$ cat src/rtl/comparador_pkg.sv
// comparador_pkg: shared types and helpers for the bit-serial magnitude
// comparator (comparador_serial) and its 1-bit compare cell.
package comparador_pkg;

   // Controller states: waiting, scanning one bit per cycle, presenting result.
   typedef enum logic [1:0] {
      IDLE = 2'd0,
      SCAN = 2'd1,
      DONE = 2'd2
   } state_t;

   // Width of the bit-index counter: clog2(width), never below 1 bit.
   function automatic int idx_w(input int width);
      int w;
      w = $clog2(width);
      return (w < 1) ? 1 : w;
   endfunction

endpackage

$ cat src/rtl/comparador_bit.sv
// comparador_bit: combinational 1-bit magnitude cell. At the sign position
// of a two's-complement operand a set bit means "smaller", so the sense of
// the comparison is swapped there.
module comparador_bit (
   input  logic a_bit,
   input  logic b_bit,
   input  logic sign_pos,
   output logic bit_gt,
   output logic bit_lt
);

   logic raw_gt;
   logic raw_lt;

   assign raw_gt = a_bit & ~b_bit;
   assign raw_lt = ~a_bit & b_bit;

   // Swap the sense only at the sign bit.
   assign bit_gt = sign_pos ? raw_lt : raw_gt;
   assign bit_lt = sign_pos ? raw_gt : raw_lt;

endmodule

$ cat src/rtl/comparador_serial.sv
// comparador_serial: clocked MSB-first bit-serial magnitude comparator with
// start/done handshake and early exit on the first differing bit.
// Optional build macro COMPARADOR_SIGNED_EN: treat operands as two's
// complement (sign bit compared with inverted sense). Undefined: unsigned.
module comparador_serial
   import comparador_pkg::*;
#(
   parameter int WIDTH = 8
) (
   input  logic             clk,
   input  logic             rst,
   input  logic             start,
   input  logic [WIDTH-1:0] a,
   input  logic [WIDTH-1:0] b,
   output logic             busy,
   output logic             done,
   output logic             gt,
   output logic             eq,
   output logic             lt
);

   localparam int IW = idx_w(WIDTH);
   localparam logic [IW-1:0] IDX_MSB = IW'(WIDTH - 1);

   state_t           state;
   logic [WIDTH-1:0] ra;
   logic [WIDTH-1:0] rb;
   logic [IW-1:0]    idx;

   logic sign_pos;
   logic bit_gt;
   logic bit_lt;

`ifdef COMPARADOR_SIGNED_EN
   // Only the MSB carries the sign.
   assign sign_pos = (idx == IDX_MSB);
`else
   assign sign_pos = 1'b0;
`endif

   comparador_bit u_bit (
      .a_bit    (ra[idx]),
      .b_bit    (rb[idx]),
      .sign_pos (sign_pos),
      .bit_gt   (bit_gt),
      .bit_lt   (bit_lt)
   );

   // Controller, index counter and registered outputs in one sequential block.
   // NOTE: state registers use non-blocking assignments so every register
   // samples the pre-edge value of the others, independent of statement order.
   always_ff @(posedge clk or posedge rst) begin
      if (rst) begin
         state <= IDLE;
         ra    <= '0;
         rb    <= '0;
         idx   <= '0;
         busy  <= 1'b0;
         done  <= 1'b0;
         gt    <= 1'b0;
         eq    <= 1'b0;
         lt    <= 1'b0;
      end else begin
         case (state)
            IDLE, DONE: begin
               // done is a single-cycle pulse; results hold until next accept.
               done <= 1'b0;
               if (start) begin
                  ra    <= a;
                  rb    <= b;
                  idx   <= IDX_MSB;
                  gt    <= 1'b0;
                  eq    <= 1'b0;
                  lt    <= 1'b0;
                  busy  <= 1'b1;
                  state <= SCAN;
               end else begin
                  state <= IDLE;
               end
            end
            SCAN: begin
               if (bit_gt || bit_lt) begin
                  gt    <= bit_gt;
                  lt    <= bit_lt;
                  done  <= 1'b1;
                  busy  <= 1'b0;
                  state <= DONE;
               end else if (idx == '0) begin
                  eq    <= 1'b1;
                  done  <= 1'b1;
                  busy  <= 1'b0;
                  state <= DONE;
               end else begin
                  idx <= idx - 1'b1;
               end
            end
            default: begin
               busy  <= 1'b0;
               done  <= 1'b0;
               state <= IDLE;
            end
         endcase
      end
   end

endmodule

$ cat config.mk
export PLATFORM = ihp-sg13g2
export DESIGN_NAME = comparador_serial
export DESIGN_NICKNAME = d
export VERILOG_FILES = /design/src/rtl/comparador_pkg.sv /design/src/rtl/comparador_bit.sv /design/src/rtl/comparador_serial.sv
export SDC_FILE = /design/constraint.sdc
export NUM_CORES = 1
export LEC_CHECK = 0
export BUFFER_PORTS_ARGS = -buffer_cell sg13g2_buf_4
export CAP_MARGIN = 15
export CORE_MARGIN = 24
export CORE_UTILIZATION = 50
export DETAILED_ROUTE_END_ITERATION = 8
export HOLD_SLACK_MARGIN = 0.02
export PLACE_DENSITY = 0.74
export RECOVER_POWER = 25
export SKIP_LAST_GASP = 1
export SLEW_MARGIN = 25
export SYNTH_ARGS = -nofsm -noshare
export SYNTH_HDL_FRONTEND = slang
export SYNTH_SLANG_ARGS = --single-unit
$ cat constraint.sdc
create_clock -name clk -period 1.55 [get_ports clk]
set_clock_uncertainty 0.15 [all_clocks]
set_input_delay 0.465 -clock clk [delete_from_list [all_inputs] [get_ports clk]]
set_output_delay 0.465 -clock clk [all_outputs]
set_load 0.005 [all_outputs]
$ cat ihp-sg13g2_excerpts/config.mk
# From ihp-sg13g2/config.mk (excerpt)
# The design's config.mk overrides what is set with ?=.
export DONT_USE_CELLS += \
sg13g2_lgcp_1 \
sg13g2_sighold \
sg13g2_slgcp_1 \
sg13g2_dfrbp_2
export CORE_MARGIN ?= 17.5
export PLACE_DENSITY ?= 0.65
export MIN_ROUTING_LAYER    ?= Metal2
export MAX_ROUTING_LAYER    ?= Metal5
$ cat ihp-sg13g2_excerpts/tech.lef
# From ihp-sg13g2/lef/sg13g2_tech.lef (excerpt)
LAYER Metal1
  TYPE ROUTING ;
  DIRECTION HORIZONTAL ;
  PITCH 0.42 ;
  WIDTH 0.16 ;
END Metal1
LAYER Metal2
  TYPE ROUTING ;
  DIRECTION VERTICAL ;
  PITCH 0.48 ;
  WIDTH 0.20 ;
END Metal2
LAYER Metal3
  TYPE ROUTING ;
  DIRECTION HORIZONTAL ;
  PITCH 0.42 ;
  WIDTH 0.20 ;
END Metal3
LAYER Metal4
  TYPE ROUTING ;
  DIRECTION VERTICAL ;
  PITCH 0.48 ;
  WIDTH 0.20 ;
END Metal4
LAYER Metal5
  TYPE ROUTING ;
  DIRECTION HORIZONTAL ;
  PITCH 0.42 ;
  WIDTH 0.20 ;
END Metal5
# From ihp-sg13g2/lef/sg13g2_stdcell.lef (excerpt)
SITE CoreSite
  CLASS CORE ;
  SIZE 0.48 BY 3.78 ;
END CoreSite
$ cat ihp-sg13g2_excerpts/setRC.tcl
# From ihp-sg13g2/setRC.tcl (excerpt)
# Resistance in kohm and capacitance in pF, per um of wire. Final timing uses extracted values instead.
set_layer_rc -layer Metal2 -resistance 2.53519E-03 -capacitance 1.69121E-04
set_layer_rc -layer Metal3 -resistance 1.54329E-03 -capacitance 1.82832E-04
set_layer_rc -layer Metal4 -resistance 6.31424E-04 -capacitance 1.66454E-04
set_layer_rc -layer Metal5 -resistance 6.84051E-04 -capacitance 8.57431E-05
set_wire_rc -signal -resistance 2.07259E-03 -capacitance 1.73072E-04
set_wire_rc -clock -resistance 2.48603E-03 -capacitance 1.44812E-04
$ cat ihp-sg13g2_excerpts/cells.lib
/* Excerpt of the cell library that the flow read, with its values unchanged. It holds, for a
   selection of cell families, the type with the most instances after synthesis (run 1). Some cells
   of the worst setup path after layout (run 1) are included. Some of that path's arcs have their
   delay table, with only the index points near the path's slews and loads. Where several tables fit
   an arc's edges, the slowest sets its delay; tables that set no delay on this path are left out.
   Everything else is left out. */
/* ihp-sg13g2/lib/sg13g2_stdcell_typ_1p20V_25C.lib */
library (sg13g2_stdcell_typ_1p20V_25C) {
  delay_model : table_lookup;
  capacitive_load_unit (1,pf);
  leakage_power_unit : "1pW";
  time_unit : "1ns";
  voltage_unit : "1V";
  input_threshold_pct_fall : 50;
  input_threshold_pct_rise : 50;
  nom_temperature : 25;
  nom_voltage : 1.2;
  output_threshold_pct_fall : 50;
  output_threshold_pct_rise : 50;
  slew_lower_threshold_pct_fall : 20;
  slew_lower_threshold_pct_rise : 20;
  slew_upper_threshold_pct_fall : 80;
  slew_upper_threshold_pct_rise : 80;
  operating_conditions (sg13g2_stdcell_typ_1p20V_25C) {
    process : 1;
    temperature : 25;
    voltage : 1.2;
  }
  lu_table_template (TIMING_DELAY_7x7ds1) {
    variable_1 : input_net_transition;
    variable_2 : total_output_net_capacitance;
  }
  cell (sg13g2_dfrbpq_1) {
    area : 48.9888;
    cell_leakage_power : 510.516;
    pin (Q) {
      direction : "output";
      function : "IQ";
    }
    pin (CLK) {
      direction : "input";
      capacitance : 0.00276968;
    }
    pin (D) {
      direction : "input";
      capacitance : 0.00141962;
    }
    pin (RESET_B) {
      direction : "input";
      capacitance : 0.00508666;
    }
    ff (IQ,IQN) {
      clear : "RESET_B'";
      clocked_on : "CLK";
      next_state : "D";
    }
  }
  cell (sg13g2_dfrbpq_2) {
    area : 50.8032;
    pin (Q) {
      direction : "output";
      function : "IQ";
      timing () {
        related_pin : "CLK";
        timing_sense : non_unate;
        timing_type : rising_edge;
        cell_rise (TIMING_DELAY_7x7ds1) {
          index_1 ("0.0186, 0.0966");
          index_2 ("0.0468, 0.078");
          values ( \
            "0.239245, 0.282804", \
            "0.276785, 0.320311" \
          );
        }
      }
    }
    pin (CLK) {
      direction : "input";
      capacitance : 0.00277906;
    }
    pin (D) {
      direction : "input";
      capacitance : 0.00142328;
    }
    pin (RESET_B) {
      direction : "input";
      capacitance : 0.00513072;
    }
    ff (IQ,IQN) {
      clear : "RESET_B'";
      clocked_on : "CLK";
      next_state : "D";
    }
  }
  cell (sg13g2_inv_1) {
    area : 5.4432;
    cell_leakage_power : 63.0032;
    pin (Y) {
      direction : "output";
      function : "!(A)";
    }
    pin (A) {
      direction : "input";
      capacitance : 0.00286745;
    }
  }
  cell (sg13g2_mux2_1) {
    area : 18.144;
    cell_leakage_power : 246.339;
    pin (X) {
      direction : "output";
      function : "(!S*A0)+(S*A1)";
      timing () {
        related_pin : "S";
        timing_sense : negative_unate;
        timing_type : combinational;
        when : "(A0 * !A1)";
        cell_rise (TIMING_DELAY_7x7ds1) {
          index_1 ("0.0966, 0.174");
          index_2 ("0.001, 0.0234");
          values ( \
            "0.148863, 0.218209", \
            "0.169573, 0.238893" \
          );
        }
      }
    }
    pin (A0) {
      direction : "input";
      capacitance : 0.00278055;
    }
    pin (A1) {
      direction : "input";
      capacitance : 0.00288461;
    }
    pin (S) {
      direction : "input";
      capacitance : 0.00505031;
    }
  }
  cell (sg13g2_mux4_1) {
    area : 38.1024;
    pin (X) {
      direction : "output";
      function : "(A0*(!S0*!S1))+(A1*(S0*!S1))+(A2*(!S0*S1))+(A3*(S0*S1))";
      timing () {
        related_pin : "S0";
        timing_sense : negative_unate;
        timing_type : combinational;
        when : "(A2 * !A3 * S1)";
        cell_fall (TIMING_DELAY_7x7ds1) {
          index_1 ("0.0966, 0.174, 0.3294");
          index_2 ("0.001, 0.0234");
          values ( \
            "0.234428, 0.315231", \
            "0.259685, 0.3404", \
            "0.296848, 0.377372" \
          );
        }
      }
    }
    pin (A0) {
      direction : "input";
      capacitance : 0.0027824;
    }
    pin (A1) {
      direction : "input";
      capacitance : 0.00275974;
    }
    pin (A2) {
      direction : "input";
      capacitance : 0.00278105;
    }
    pin (A3) {
      direction : "input";
      capacitance : 0.00284281;
    }
    pin (S0) {
      direction : "input";
      capacitance : 0.00824878;
    }
    pin (S1) {
      direction : "input";
      capacitance : 0.00501805;
    }
  }
  cell (sg13g2_nand2_1) {
    area : 7.2576;
    cell_leakage_power : 81.2456;
    pin (Y) {
      direction : "output";
      function : "!(A*B)";
    }
    pin (A) {
      direction : "input";
      capacitance : 0.00288593;
    }
    pin (B) {
      direction : "input";
      capacitance : 0.00297812;
    }
  }
  cell (sg13g2_nand3_1) {
    area : 9.072;
    pin (Y) {
      direction : "output";
      function : "!(A*B*C)";
      timing () {
        related_pin : "C";
        timing_sense : negative_unate;
        timing_type : combinational;
        cell_fall (TIMING_DELAY_7x7ds1) {
          index_1 ("0.0186, 0.0966");
          index_2 ("0.001, 0.0234");
          values ( \
            "0.0571511, 0.192513", \
            "0.0828929, 0.223763" \
          );
        }
      }
    }
    pin (A) {
      direction : "input";
      capacitance : 0.00287977;
    }
    pin (B) {
      direction : "input";
      capacitance : 0.00300949;
    }
    pin (C) {
      direction : "input";
      capacitance : 0.00297917;
    }
  }
  cell (sg13g2_xnor2_1) {
    area : 14.5152;
    pin (Y) {
      direction : "output";
      function : "!(A^B)";
      timing () {
        related_pin : "A";
        timing_sense : non_unate;
        timing_type : combinational;
        cell_rise (TIMING_DELAY_7x7ds1) {
          index_1 ("0.0186, 0.0966, 0.174");
          index_2 ("0.001, 0.0234");
          values ( \
            "0.0543961, 0.186415", \
            "0.0819378, 0.218583", \
            "0.0990472, 0.246367" \
          );
        }
      }
    }
    pin (A) {
      direction : "input";
      capacitance : 0.00562179;
    }
    pin (B) {
      direction : "input";
      capacitance : 0.00508831;
    }
  }
}
* After elaboration in Yosys (flattened, before gate mapping)
Cells that the tools add are included.
Storage, ports and cells: bits in registers 26
Cells by class: add/subtract/negate cells 1, $lt $le $gt $ge 1, equal/unequal tests 8, mux-type cells 26, bitwise operators 4, reduce and logical (&&, ||, !) cells 10
Operator list (count):
- 1-bit 2-to-1 mux | 13
- 2-bit != test, second input constant | 5
- 3-bit 2-to-1 mux | 3
- 1-bit case mux with 2 select lines | 4
- 4-bit AND reduction | 2
- 1-bit binary-select mux with 3-bit select | 2
- 3-bit case mux with 2 select lines | 1
- 3-bit by 4-bit < comparator with 1-bit output, second input constant | 1
- 2-bit 2-to-1 mux | 2
- 2-bit case mux with 2 select lines | 1
- 2-bit AND reduction | 2
- 3-bit zero test | 1
- 3-bit != test, second input constant | 1
- 3-bit AND reduction | 1
- 3-bit by 1-bit subtractor with 3-bit output, second input constant | 1
- 1-bit AND | 2
- 2-bit by 1-bit == test with 1-bit output, second input constant | 1
- 2-bit == test, second input constant | 1
- 2-bit zero test | 1
- 1-bit NOT | 2
- 2-bit nonzero test | 1
- 2-bit OR reduction | 1
- 1-bit logical OR | 1

* Depth between registers and ports, before layout
Gate-level depths: netlist (run 1).
depth in word-level cells 7, mapped depth 6

* Cells and area by module
From an unflattened synthesis (run 1), not the netlist that was laid out.
Unflattened totals: cell total of the unflattened synthesis 94, area, all modules 2208.1 µm²
Modules (own cells, without submodules):
- comparador_serial | instances 1, cells each 88, area an instance 2146.4 µm², sequential area each 1224.7 µm²
- comparador_bit | instances 1, cells each 6, area an instance 61.7 µm², sequential area each 0.0 µm²

* Least setup slack after synthesis (run 1)
Ideal clock, no wire load.
path kind reg-to-reg, start point reg idx[1], end point reg idx[1], library setup time 0.118 ns, arrival 1.125 ns, required time 1.282 ns, setup slack 0.157 ns, cell stages (with the launch flop) 7, period minus slack after synthesis 1.393 ns, cells stage by stage dfrbpq_1 buf_16 mux4_1 mux2_2 xnor2_1 nand3_1 mux2_1
On the way: longest elaborated chain between the ends 7, elaborated cells between the ends (all ways) 17
RTL lines:
- start: declaration | line comparador_serial.sv:28 | logic [IW-1:0] idx;
- start signal: assignment | line comparador_serial.sv:94 | idx <= idx - 1'b1;
- 1-bit binary-select mux with 3-bit select (on tied branches) | line comparador_serial.sv:43, comparador_serial.sv:42
- 1-bit 2-to-1 mux (on tied branches) | line comparador_serial.sv:43, comparador_serial.sv:42
- 1-bit NOT (on tied branches) | line comparador_bit.sv:15, comparador_bit.sv:16
- 1-bit AND (on tied branches) | line comparador_bit.sv:15, comparador_bit.sv:16
- 1-bit logical OR | line comparador_serial.sv:82 | if (bit_gt || bit_lt) begin
- 2-bit != test (no line)
- 4-bit AND reduction (no line)
Several ways; a longest one is shown, not always the timed one. The select of a mux whose other input is x is not followed. A chain may end at the register's enable or synchronous reset.

* Final worst setup path (run 1)
Ends and elaborated chain as after synthesis.

* Cells and area after synthesis (run 1), for the excerpt's cell types
Cells by type:
- dfrbpq_1 | count 25, area of all instances 1224.7 µm²
- mux2_1 | count 18, area of all instances 326.6 µm²
- nand2_1 | count 8, area of all instances 58.1 µm²
- inv_1 | count 5, area of all instances 27.2 µm²
- mux4_1 | count 4, area of all instances 152.4 µm²
- xnor2_1 | count 2, area of all instances 29.0 µm²
- nand3_1 | count 2, area of all instances 18.1 µm²
- types not in the excerpt (12) | count 21, area of all instances 250.3 µm²
- total | count 85, area of all instances 2086.5 µm²

* Cell delays on the worst setup path of the routed design (run 1)
Extracted parasitics: loads include the wires, and delays are computed at the effective capacitance, not at the whole load.
Start of the path: path kind reg-to-reg, clock arrival at the launching flip-flop 0.1926 ns
Arcs:
- dfrbpq_2 | arc CLK to Q, transitions rise to rise, wire delay to the input 0.0000 ns, input slew 0.0668 ns, load 0.0614 pF, arc delay 0.2819 ns, output arrival 0.4745 ns
- mux4_1 | arc S0 to X, transitions rise to fall, wire delay to the input 0.0016 ns, input slew 0.1314 ns, load 0.0043 pF, arc delay 0.2577 ns, output arrival 0.7338 ns
- mux2_2 | arc A1 to X, transitions fall to fall, wire delay to the input 0.0000 ns, input slew 0.0424 ns, load 0.0134 pF, arc delay 0.1512 ns, output arrival 0.8850 ns
- xnor2_1 | arc A to Y, transitions fall to rise, wire delay to the input 0.0001 ns, input slew 0.0505 ns, load 0.0063 pF, arc delay 0.0972 ns, output arrival 0.9823 ns
- nand3_1 | arc C to Y, transitions rise to fall, wire delay to the input 0.0000 ns, input slew 0.0830 ns, load 0.0156 pF, arc delay 0.1698 ns, output arrival 1.1522 ns
- mux2_1 | arc S to X, transitions fall to rise, wire delay to the input 0.0001 ns, input slew 0.1532 ns, load 0.0045 pF, arc delay 0.1748 ns, output arrival 1.3270 ns
End of the path: arrival 1.3271 ns, required time 1.4812 ns, setup slack 0.1541 ns

==> results of run 1 <==
[logic make-up after synthesis]
kind of cell,after synthesis,share of synthesized area (%)
XOR/XNOR,2,1.39
buffers and inverters,8,4.17
AO/OA/AOI/OAI,8,3.74
multiplexers,24,24.9
AND/OR/NAND/NOR,18,7.13
flip-flops,25,58.7
[state kept, by name, indices dropped and copies added (netlist names)]
name	flops
idx	3
state	1
gt	1
lt	1
rb	8
ra	8
done	1
eq	1
busy	1
[worst min-delay path, cell delays in order (launching register included)]
cell	delay, ns
dfrbpq_1	0.20
nand2_1	0.04
o21ai_1	0.04
[through the flow]
step / cell area [µm²] / std cells / setup slack, ns / total power [µW] / hold WS, ns
CTS: 2480 / 121 / 0.0313 / 2350 / 0.157
global placement: 2420 / 113 / 0.106 / 2150 / 0.135
global route: 2480 / 121 / 0.0695 / 2470 / 0.186
finish: 2480 / 121 / 0.154 / 2330 / 0.152
detailed placement: 2420 / 113 / 0.0530 / 2160 / 0.136
floorplan: 2090 / 85 / 0.157 / 1960 / 0.120
[layer usage]
metal	GRT usage (%)	routed length (µm)
Metal4	0	19
Metal2	9.60	1770
Metal5	0	0
Metal3	6.21	1390
[power by group]
part | internal (µW) | switching (µW) | total [µW]
clock | 70.6 | 126 | 197
sequential | 1270 | 132 | 1400
combinational | 464 | 267 | 731
total | 1810 | 525 | 2330
[worst paths after layout]
| kind | start | to | slack, ns | cells past startpoint |
|---|---|---|---|---|
| min reg2reg | eq | eq | 0.15 | 2 |
| max reg2reg | idx[1] | idx[1] | 0.15 | 5 |
| max | idx[1] | idx[1] | 0.15 | 5 |
| min in group asynchronous | rst | rb[6] | 0.59 | 2 |
| max in group asynchronous | rst | done | 0.37 | 3 |
| min | eq | eq | 0.15 | 2 |
[synth_stat cells (all sizes together)]
library cell   n
nand4          1
and2           1
nand2          8
a21oi          2
inv            5
o21ai          4
mux4           4
dfrbpq        25
buf            3
xnor2          2
nand3          2
mux2          20
a21o           1
nand2b         2
nor2b          1
a22oi          1
nor2           3
[cell type report]
| cell class | instances | share of cell area (%) |
|---|---|---|
| clock buffers | 5 | 1.83 |
| clock inverters | 3 | 0.658 |
| inverters | 5 | 1.10 |
| multi-input cells | 52 | 31.2 |
| flip-flops and latches | 25 | 49.4 |
| repair buffers | 31 | 15.8 |
==> metrics.cfg, run 1 <==
[cts]
clock_path_buffers=2
cts_tree=built
cts.clk_slew.worst_paths_ns=0.07
cts-resized-gates=0
ctsHoldBuffers=0
cts_root_buffer=buf_2
numCtsBuffers=5
cts_htree_levels=2
cts_setup_buffers=0
clkLatencyLatePin_ns=0.20
cts.sinks=25

[setup_path]
critPathKind=reg2reg
cp.required_ns=1.48
end_kind=flip-flop
slowest_delay_ns=0.28
critPathLaunchType=flip-flop
crit_fanout=7
path_delay_family=multiplexers
path_cells=mux4_1 > mux2_2 > xnor2_1 > nand3_1 > mux2_1
slowest_stage=dfrbpq_2
arrival_ns=1.33
crit_buf_inv=0

[yosys]
synth.top_cell.area_share_pct=58.7
synth_area_um2=2090
synth-warning-count=1
yosys.area.top_type=dfrbpq_1
synth.area.top_cells=dfrbpq_1 (59%), mux2_1 (16%), mux4_1 (7.3%)
yosysSeqAreaShare_pct=58.7
avgSynthCellArea_um2=24.5
synth.ff_latch_count=25
synth_cell_types=19
synth_nets=104
syn-instance-count=85

[timing]
fmax_mhz=716
hold_violations=0
setup_violations=0
drv_fanout=0
drv_slew=0
rsz0062_at_grt=false
max_slew.worst_pin.slew_ns=0.219
relSlewSlack_pct=91.3
fin_crit_ns=1.40
period_share_pct=90.1
fin_tns_setup_ns=0

[detailed_routing]
drtAntennaViolNets=0
drtIter0Drc=32
wirelength_mm=3.18
via_per_inst=5.69
remaining_drc_errors=0
wire_per_inst_um=26.3
route.vias.total=688
drt_pass1_iterations=3

[finish]
seqCellArea_um2=1230
fin_nets=139
drive_above_1_share_pct=25.6
nFillCells=194
layout_commonest_cell=dfrbpq_1
multiInputGateArea_um2=775
antenna_cells=0
fin_util_pct=63.8
final_cell_mix=dfrbpq_1 (24), buf_4 (22), mux2_1 (18)
area_delta_synth_final_pct=19.0

[place]
place_congestion=0.491
io_buffers=23
hpwl_mm=2.63

[hold_path]
hp-class=reg2reg

[global_route]
grt_pass1_vias=782
grt_overflow=0
antenna_found_initial=0
grt_max_degree=9
grt.total_usage_pct=3.85
grt_pass1_wl_mm=5.05

[run]
cap_violations=0

[floorplanning]
core_um2=3890
ios=24
initial_core_util_pct=53.6
dieHeight_um=113
die_w_um=113
nWellTaps=0
rows=16
die_area_um2=12700

[power]
ir_drop_uv=7250
powerDensity_nw_per_um2=939
leakagePower_uw=0.104

[run_status]
run_status=complete, no violations

Power figures use the tool's default switching activity.
==> run 2: changes to the inputs <==
--- a/config.mk
+++ b/config.mk
@@ -7,11 +7,11 @@
 export LEC_CHECK = 0
 export BUFFER_PORTS_ARGS = -buffer_cell sg13g2_buf_4
 export CAP_MARGIN = 15
-export CORE_MARGIN = 24
-export CORE_UTILIZATION = 50
+export CORE_MARGIN = 20
+export CORE_UTILIZATION = 45
 export DETAILED_ROUTE_END_ITERATION = 8
-export HOLD_SLACK_MARGIN = 0.02
-export PLACE_DENSITY = 0.74
+export HOLD_SLACK_MARGIN = 0.05
+export PLACE_DENSITY = 0.67
 export RECOVER_POWER = 25
 export SKIP_LAST_GASP = 1
 export SLEW_MARGIN = 25
==> metrics.cfg, run 2 (synthesis gave the netlist of run 1 again) <==
[run_status]
run_status=complete, no violations  ; unchanged

[floorplanning]
rows=17  ; was 16
dieHeight_um=108  ; was 113 µm
nWellTaps=0  ; unchanged
initial_core_util_pct=48.0  ; was 53.6%
core_um2=4350  ; was 3890 µm²
die_area_um2=11700  ; was 12700 µm²
die_w_um=108  ; was 113 µm
ios=24  ; unchanged

[cts]
cts.clk_slew.worst_paths_ns=0.07  ; about the same
numCtsBuffers=5  ; unchanged
cts_setup_buffers=0  ; unchanged
clkLatencyLatePin_ns=0.20  ; about the same
cts_root_buffer=buf_2  ; unchanged
ctsHoldBuffers=0  ; unchanged
cts_htree_levels=2  ; unchanged
cts.sinks=25  ; unchanged
clock_path_buffers=2  ; unchanged
cts_tree=built  ; unchanged

[global_route]
grt_overflow=0  ; unchanged
antenna_found_initial=0  ; unchanged
grt_max_degree=9  ; unchanged
grt_pass1_wl_mm=5.28  ; was 5.05 mm
grt.total_usage_pct=4.23  ; was 3.85%
grt_pass1_vias=769  ; was 782

[detailed_routing]
wl_metal3_mm=1.41  ; was 1.39 mm
drt_pass1_iterations=3  ; unchanged
wire_per_inst_um=27.2  ; was 26.3 µm
via_per_inst=5.81  ; was 5.69
wl_metal4_um=41  ; was 19 µm
metal2Wirelength_mm=1.81  ; was 1.77 mm
remaining_drc_errors=0  ; unchanged
route.vias.total=697  ; was 688
drtIter0Drc=42  ; was 32
highest_layer=Metal4  ; unchanged
wirelength_mm=3.26  ; was 3.18 mm
drtAntennaViolNets=0  ; unchanged

[place]
hpwl_mm=2.62  ; was 2.63 mm
place_congestion=0.503  ; was 0.491
io_buffers=23  ; unchanged
place_area_um2=2410  ; was 2420 µm²

[run]
cap_violations=0  ; unchanged

[timing]
period_share_pct=93.3  ; was 90.1%
setup_violations=0  ; unchanged
fin_tns_setup_ns=0  ; unchanged
fin_crit_ns=1.45  ; was 1.40 ns
drv_fanout=0  ; unchanged
hold_violations=0  ; unchanged
relSlewSlack_pct=90.9  ; was 91.3%
fmax_mhz=692  ; was 716 MHz
drv_slew=0  ; unchanged
max_slew.worst_pin.slew_ns=0.229  ; was 0.219 ns
rsz0062_at_grt=false  ; unchanged

[finish]
drive_above_1_share_pct=27.5  ; was 25.6%
multiInputGateArea_um2=775  ; unchanged
seqCellArea_um2=1230  ; unchanged
layout_commonest_cell=dfrbpq_1  ; unchanged
final_area_um2=2480  ; about the same
area_delta_synth_final_pct=18.8  ; was 19.0%
reg_top3=ra: 8 flops, rb: 8 flops, idx: 3 flops  ; unchanged
final_cell_mix=dfrbpq_1 (24), buf_4 (22), mux2_1 (18)  ; unchanged
antenna_cells=0  ; unchanged
nFillCells=223  ; was 194
fin_nets=138  ; was 139

[setup_path]
critPathKind=reg2reg  ; unchanged
slowest_delay_ns=0.28  ; about the same
arrival_ns=1.39  ; was 1.33 ns
critPathLaunchType=flip-flop  ; unchanged
slowest_stage=dfrbpq_2  ; unchanged
path_cells=mux4_1 > mux2_2 > xnor2_1 > nand3_1 > mux2_1  ; unchanged
end_kind=flip-flop  ; unchanged
crit_fanout=7  ; unchanged
crit_buf_inv=0  ; unchanged
cp.required_ns=1.49  ; was 1.48 ns
path_delay_family=multiplexers  ; unchanged

[power]
leakagePower_uw=0.134  ; was 0.104 µW
powerDensity_nw_per_um2=947  ; was 939 nW/µm²
ir_drop_uv=4470  ; was 7250 µV
finalPower_uw=2350  ; was 2330 µW

[hold_path]
hp-class=reg2reg  ; unchanged

[run 2: worst min-delay path, stage by stage (launching register included)]
cell and delay, ns:
dfrbpq_1 0.20, nand2_1 0.04, o21ai_1 0.05
[run 2: worst paths after layout]
kind	from	to	slack, ns	cells past startpoint
min in group asynchronous	rst	ra[6]	0.50	2
setup / recovery	idx[1]	idx[0]	0.10	5
hold / removal	eq	eq	0.17	2
hold reg to reg	eq	eq	0.17	2
max in group asynchronous	rst	rb[3]	0.45	3
setup reg to reg	idx[1]	idx[0]	0.10	5
[run 2: timing repair]
action | 4_1_cts | 5_1_grt
endpoints found under the hold margin | 0 | 0
resized for setup | 0 | 1
setup endpoints to repair | 0 | 5
[run 2: metrics by stage]
step           hold WS (ns)  instances  setup slack (ns)  utilization, %
6_report              0.168        120             0.104            57.0
3_5_place_dp          0.153        112            0.0256            55.5
2_1_floorplan         0.120         85             0.157               -
4_1_cts               0.174        120          0.000596            56.9
5_1_grt               0.194        120            0.0338            57.0
3_3_place_gp          0.127        112             0.103            55.5
[run 2: area by class of cell]
| class | count | share of cell area [%] |
|---|---|---|
| inverter | 5 | 1.10 |
| multi-input combinational | 52 | 31.3 |
| timing repair buffer | 30 | 15.7 |
| clock buffer | 5 | 1.83 |
| sequential | 25 | 49.5 |
| clock inverter | 3 | 0.659 |
[run 2: routing by layer]
layer	GRT usage, %	vias up
Metal5	0	-
Metal4	0	0
Metal3	6.60	6
Metal2	10.9	301
Metal1	-	390
[run 2: power breakdown]
group,switching (µW),internal (µW)
Combinational,280,466
Sequential,129,1270
Clock,130,70.6
Total,539,1810
==> run 3: changes to the inputs <==
==> constraint.sdc (replaced) <==
create_clock -name clk -period 1.42 [get_ports clk]
set_clock_uncertainty 0.15 [all_clocks]
set_input_delay 0.426 -clock clk [delete_from_list [all_inputs] [get_ports clk]]
set_output_delay 0.426 -clock clk [all_outputs]
set_load 0.005 [all_outputs]
==> metrics.cfg, run 3 (synthesis gave the netlist of run 1 again) <==
[run_status]
run_status=complete, no violations  ; unchanged

[cts]
numCtsBuffers=5  ; unchanged
ctsHoldBuffers=0  ; unchanged
clkLatencyLatePin_ns=0.21  ; was 0.20 ns
clock_path_buffers=2  ; unchanged
cts_tree=built  ; unchanged
cts.sinks=25  ; unchanged
cts_root_buffer=buf_2  ; unchanged
cts_htree_levels=2  ; unchanged
cts.clk_slew.worst_paths_ns=0.07  ; about the same

[floorplanning]
dieHeight_um=108  ; unchanged
ios=24  ; unchanged
core_um2=4350  ; unchanged
die_w_um=108  ; unchanged
nWellTaps=0  ; unchanged
die_area_um2=11700  ; unchanged
initial_core_util_pct=48.0  ; unchanged
rows=17  ; unchanged

[finish]
layoutNonFillerInstCount=126  ; was 120
antenna_cells=0  ; unchanged
area_delta_synth_final_pct=21.9  ; was 18.8%
seqCellArea_um2=1220  ; was 1230 µm²
final_cell_mix=dfrbpq_1 (25), buf_4 (23), mux2_1 (18)  ; was dfrbpq_1 (24), buf_4 (22), mux2_1 (18)
multiInputGateArea_um2=775  ; unchanged
nFillCells=227  ; was 223
reg_top3=ra: 8 flops, rb: 8 flops, idx: 3 flops  ; unchanged
layout_commonest_cell=dfrbpq_1  ; unchanged
fin_nets=144  ; was 138
drive_above_1_share_pct=27.0  ; was 27.5%

[place]
hpwl_mm=2.67  ; was 2.62 mm
io_buffers=23  ; unchanged
dp_cells=114  ; was 112
place_congestion=0.508  ; was 0.503

[global_route]
busiest_layer=Metal2  ; unchanged
grt_pass1_vias=810  ; was 769
grt_max_degree=9  ; unchanged
antenna_found_initial=0  ; unchanged
grt.total_usage_pct=4.29  ; was 4.23%
grt_overflow=0  ; unchanged
metal4_usage_pct=0  ; unchanged
grt_pass1_wl_mm=5.34  ; was 5.28 mm
use_metal3_pct=6.84  ; was 6.60%
grt_use_metal2_pct=10.9  ; about the same

[hold_path]
hp-start=eq  ; unchanged
holdPathEnd=eq  ; unchanged
min_path_cells=2  ; unchanged
hp-class=reg2reg  ; unchanged

[detailed_routing]
route.vias.total=735  ; was 697
metal2Wirelength_mm=1.82  ; was 1.81 mm
drt_pass1_iterations=4  ; was 3
wirelength_mm=3.33  ; was 3.26 mm
via_per_inst=5.83  ; was 5.81
drtAntennaViolNets=0  ; unchanged
wl_metal4_um=58  ; was 41 µm
wire_per_inst_um=26.4  ; was 27.2 µm
wl_metal3_mm=1.45  ; was 1.41 mm
remaining_drc_errors=0  ; unchanged
drtIter0Drc=37  ; was 42

[power]
leakagePower_uw=0.130  ; was 0.134 µW
finalPower_uw=2640  ; was 2350 µW
ir_drop_uv=7740  ; was 4470 µV
powerDensity_nw_per_um2=1040  ; was 947 nW/µm²

[timing]
hold_violations=0  ; unchanged
holdWs_ns=0.154  ; was 0.168 ns
fmax_mhz=723  ; was 692 MHz
relSlewSlack_pct=91.5  ; was 90.9%
max_slew.worst_pin.slew_ns=0.214  ; was 0.229 ns
drv_slew=0  ; unchanged
fin_crit_ns=1.38  ; was 1.45 ns
drv_fanout=0  ; unchanged
setup_violations=0  ; unchanged
period_share_pct=97.4  ; was 93.3%

[setup_path]
r2r_slack_ns=0.04  ; was 0.10 ns
crit_fanout=7  ; unchanged
cp.required_ns=1.36  ; was 1.49 ns
end_kind=flip-flop  ; unchanged
arrival_ns=1.33  ; was 1.39 ns
r2r_cells=7  ; was 5
r2r_end=idx[0]  ; unchanged
r2r-start=idx[1]  ; unchanged
critPathKind=reg2reg  ; unchanged
critPathLaunchType=flip-flop  ; unchanged

[run]
cap_violations=0  ; unchanged

==> run 3: changes by cell type in the layout (fill, tap and decap cells not counted), sizes merged <==
cell and change:
buf +6
==> run 3: area by class of cell <==
type                            instances  area share (%)
Timing Repair Buffer                   36            17.9
Inverter                                5            1.07
Clock buffer                            5            1.78
Clock inverter                          3           0.642
Sequential cell                        25            48.1
Multi-Input combinational cell         52            30.5
==> run 3: critical path, stage by stage (launching register included) <==
cell and delay [ns]:
dfrbpq_1 0.21, buf_8 0.09, mux4_1 0.23, mux2_2 0.16
xnor2_1 0.10, nand3_1 0.10, buf_4 0.10, mux2_1 0.13
==> run 3: worst max path at each step <==
stage	start	to	slack (ns)	depth (start not counted)
global placement	idx[1]	idx[1]	0.08	6
finish	idx[1]	idx[0]	0.04	7
floorplan	idx[1]	idx[1]	0.03	6
global route	idx[1]	idx[1]	-0.03	7
CTS	idx[1]	idx[0]	0.007	6
detailed placement	idx[1]	idx[0]	0.03	6
==> run 3: timing repair <==
action | CTS | global route
endpoints found under the setup margin | 0 | 4
gates resized for setup | 0 | 1
setup buffers | 0 | 4
==> run 3: routing by layer <==
layer / vias to the layer above / part of all wire (%)
Metal1: 403 / -
Metal2: 325 / 55
Metal3: 7 / 43
Metal4: 0 / 1.7
Metal5: - / 0
==> run 3: power by group <==
part	switching [µW]	total, µW	internal (µW)
clock	143	220	77.0
sequential	128	1510	1390
combinational	340	910	570
total	611	2640	2030
==> run 3: through the flow <==
stage	area (µm²)	TNS, ns	utilization (%)	worst slack, ns
after floorplan	2090	0	-	0.0266
after global placement	2440	0	56.2	0.0802
after detailed placement	2440	0	56.2	0.0329
after CTS	2510	0	57.6	0.00712
after global routing	2540	-0.0525	58.5	-0.0311
final	2540	0	58.5	0.0362
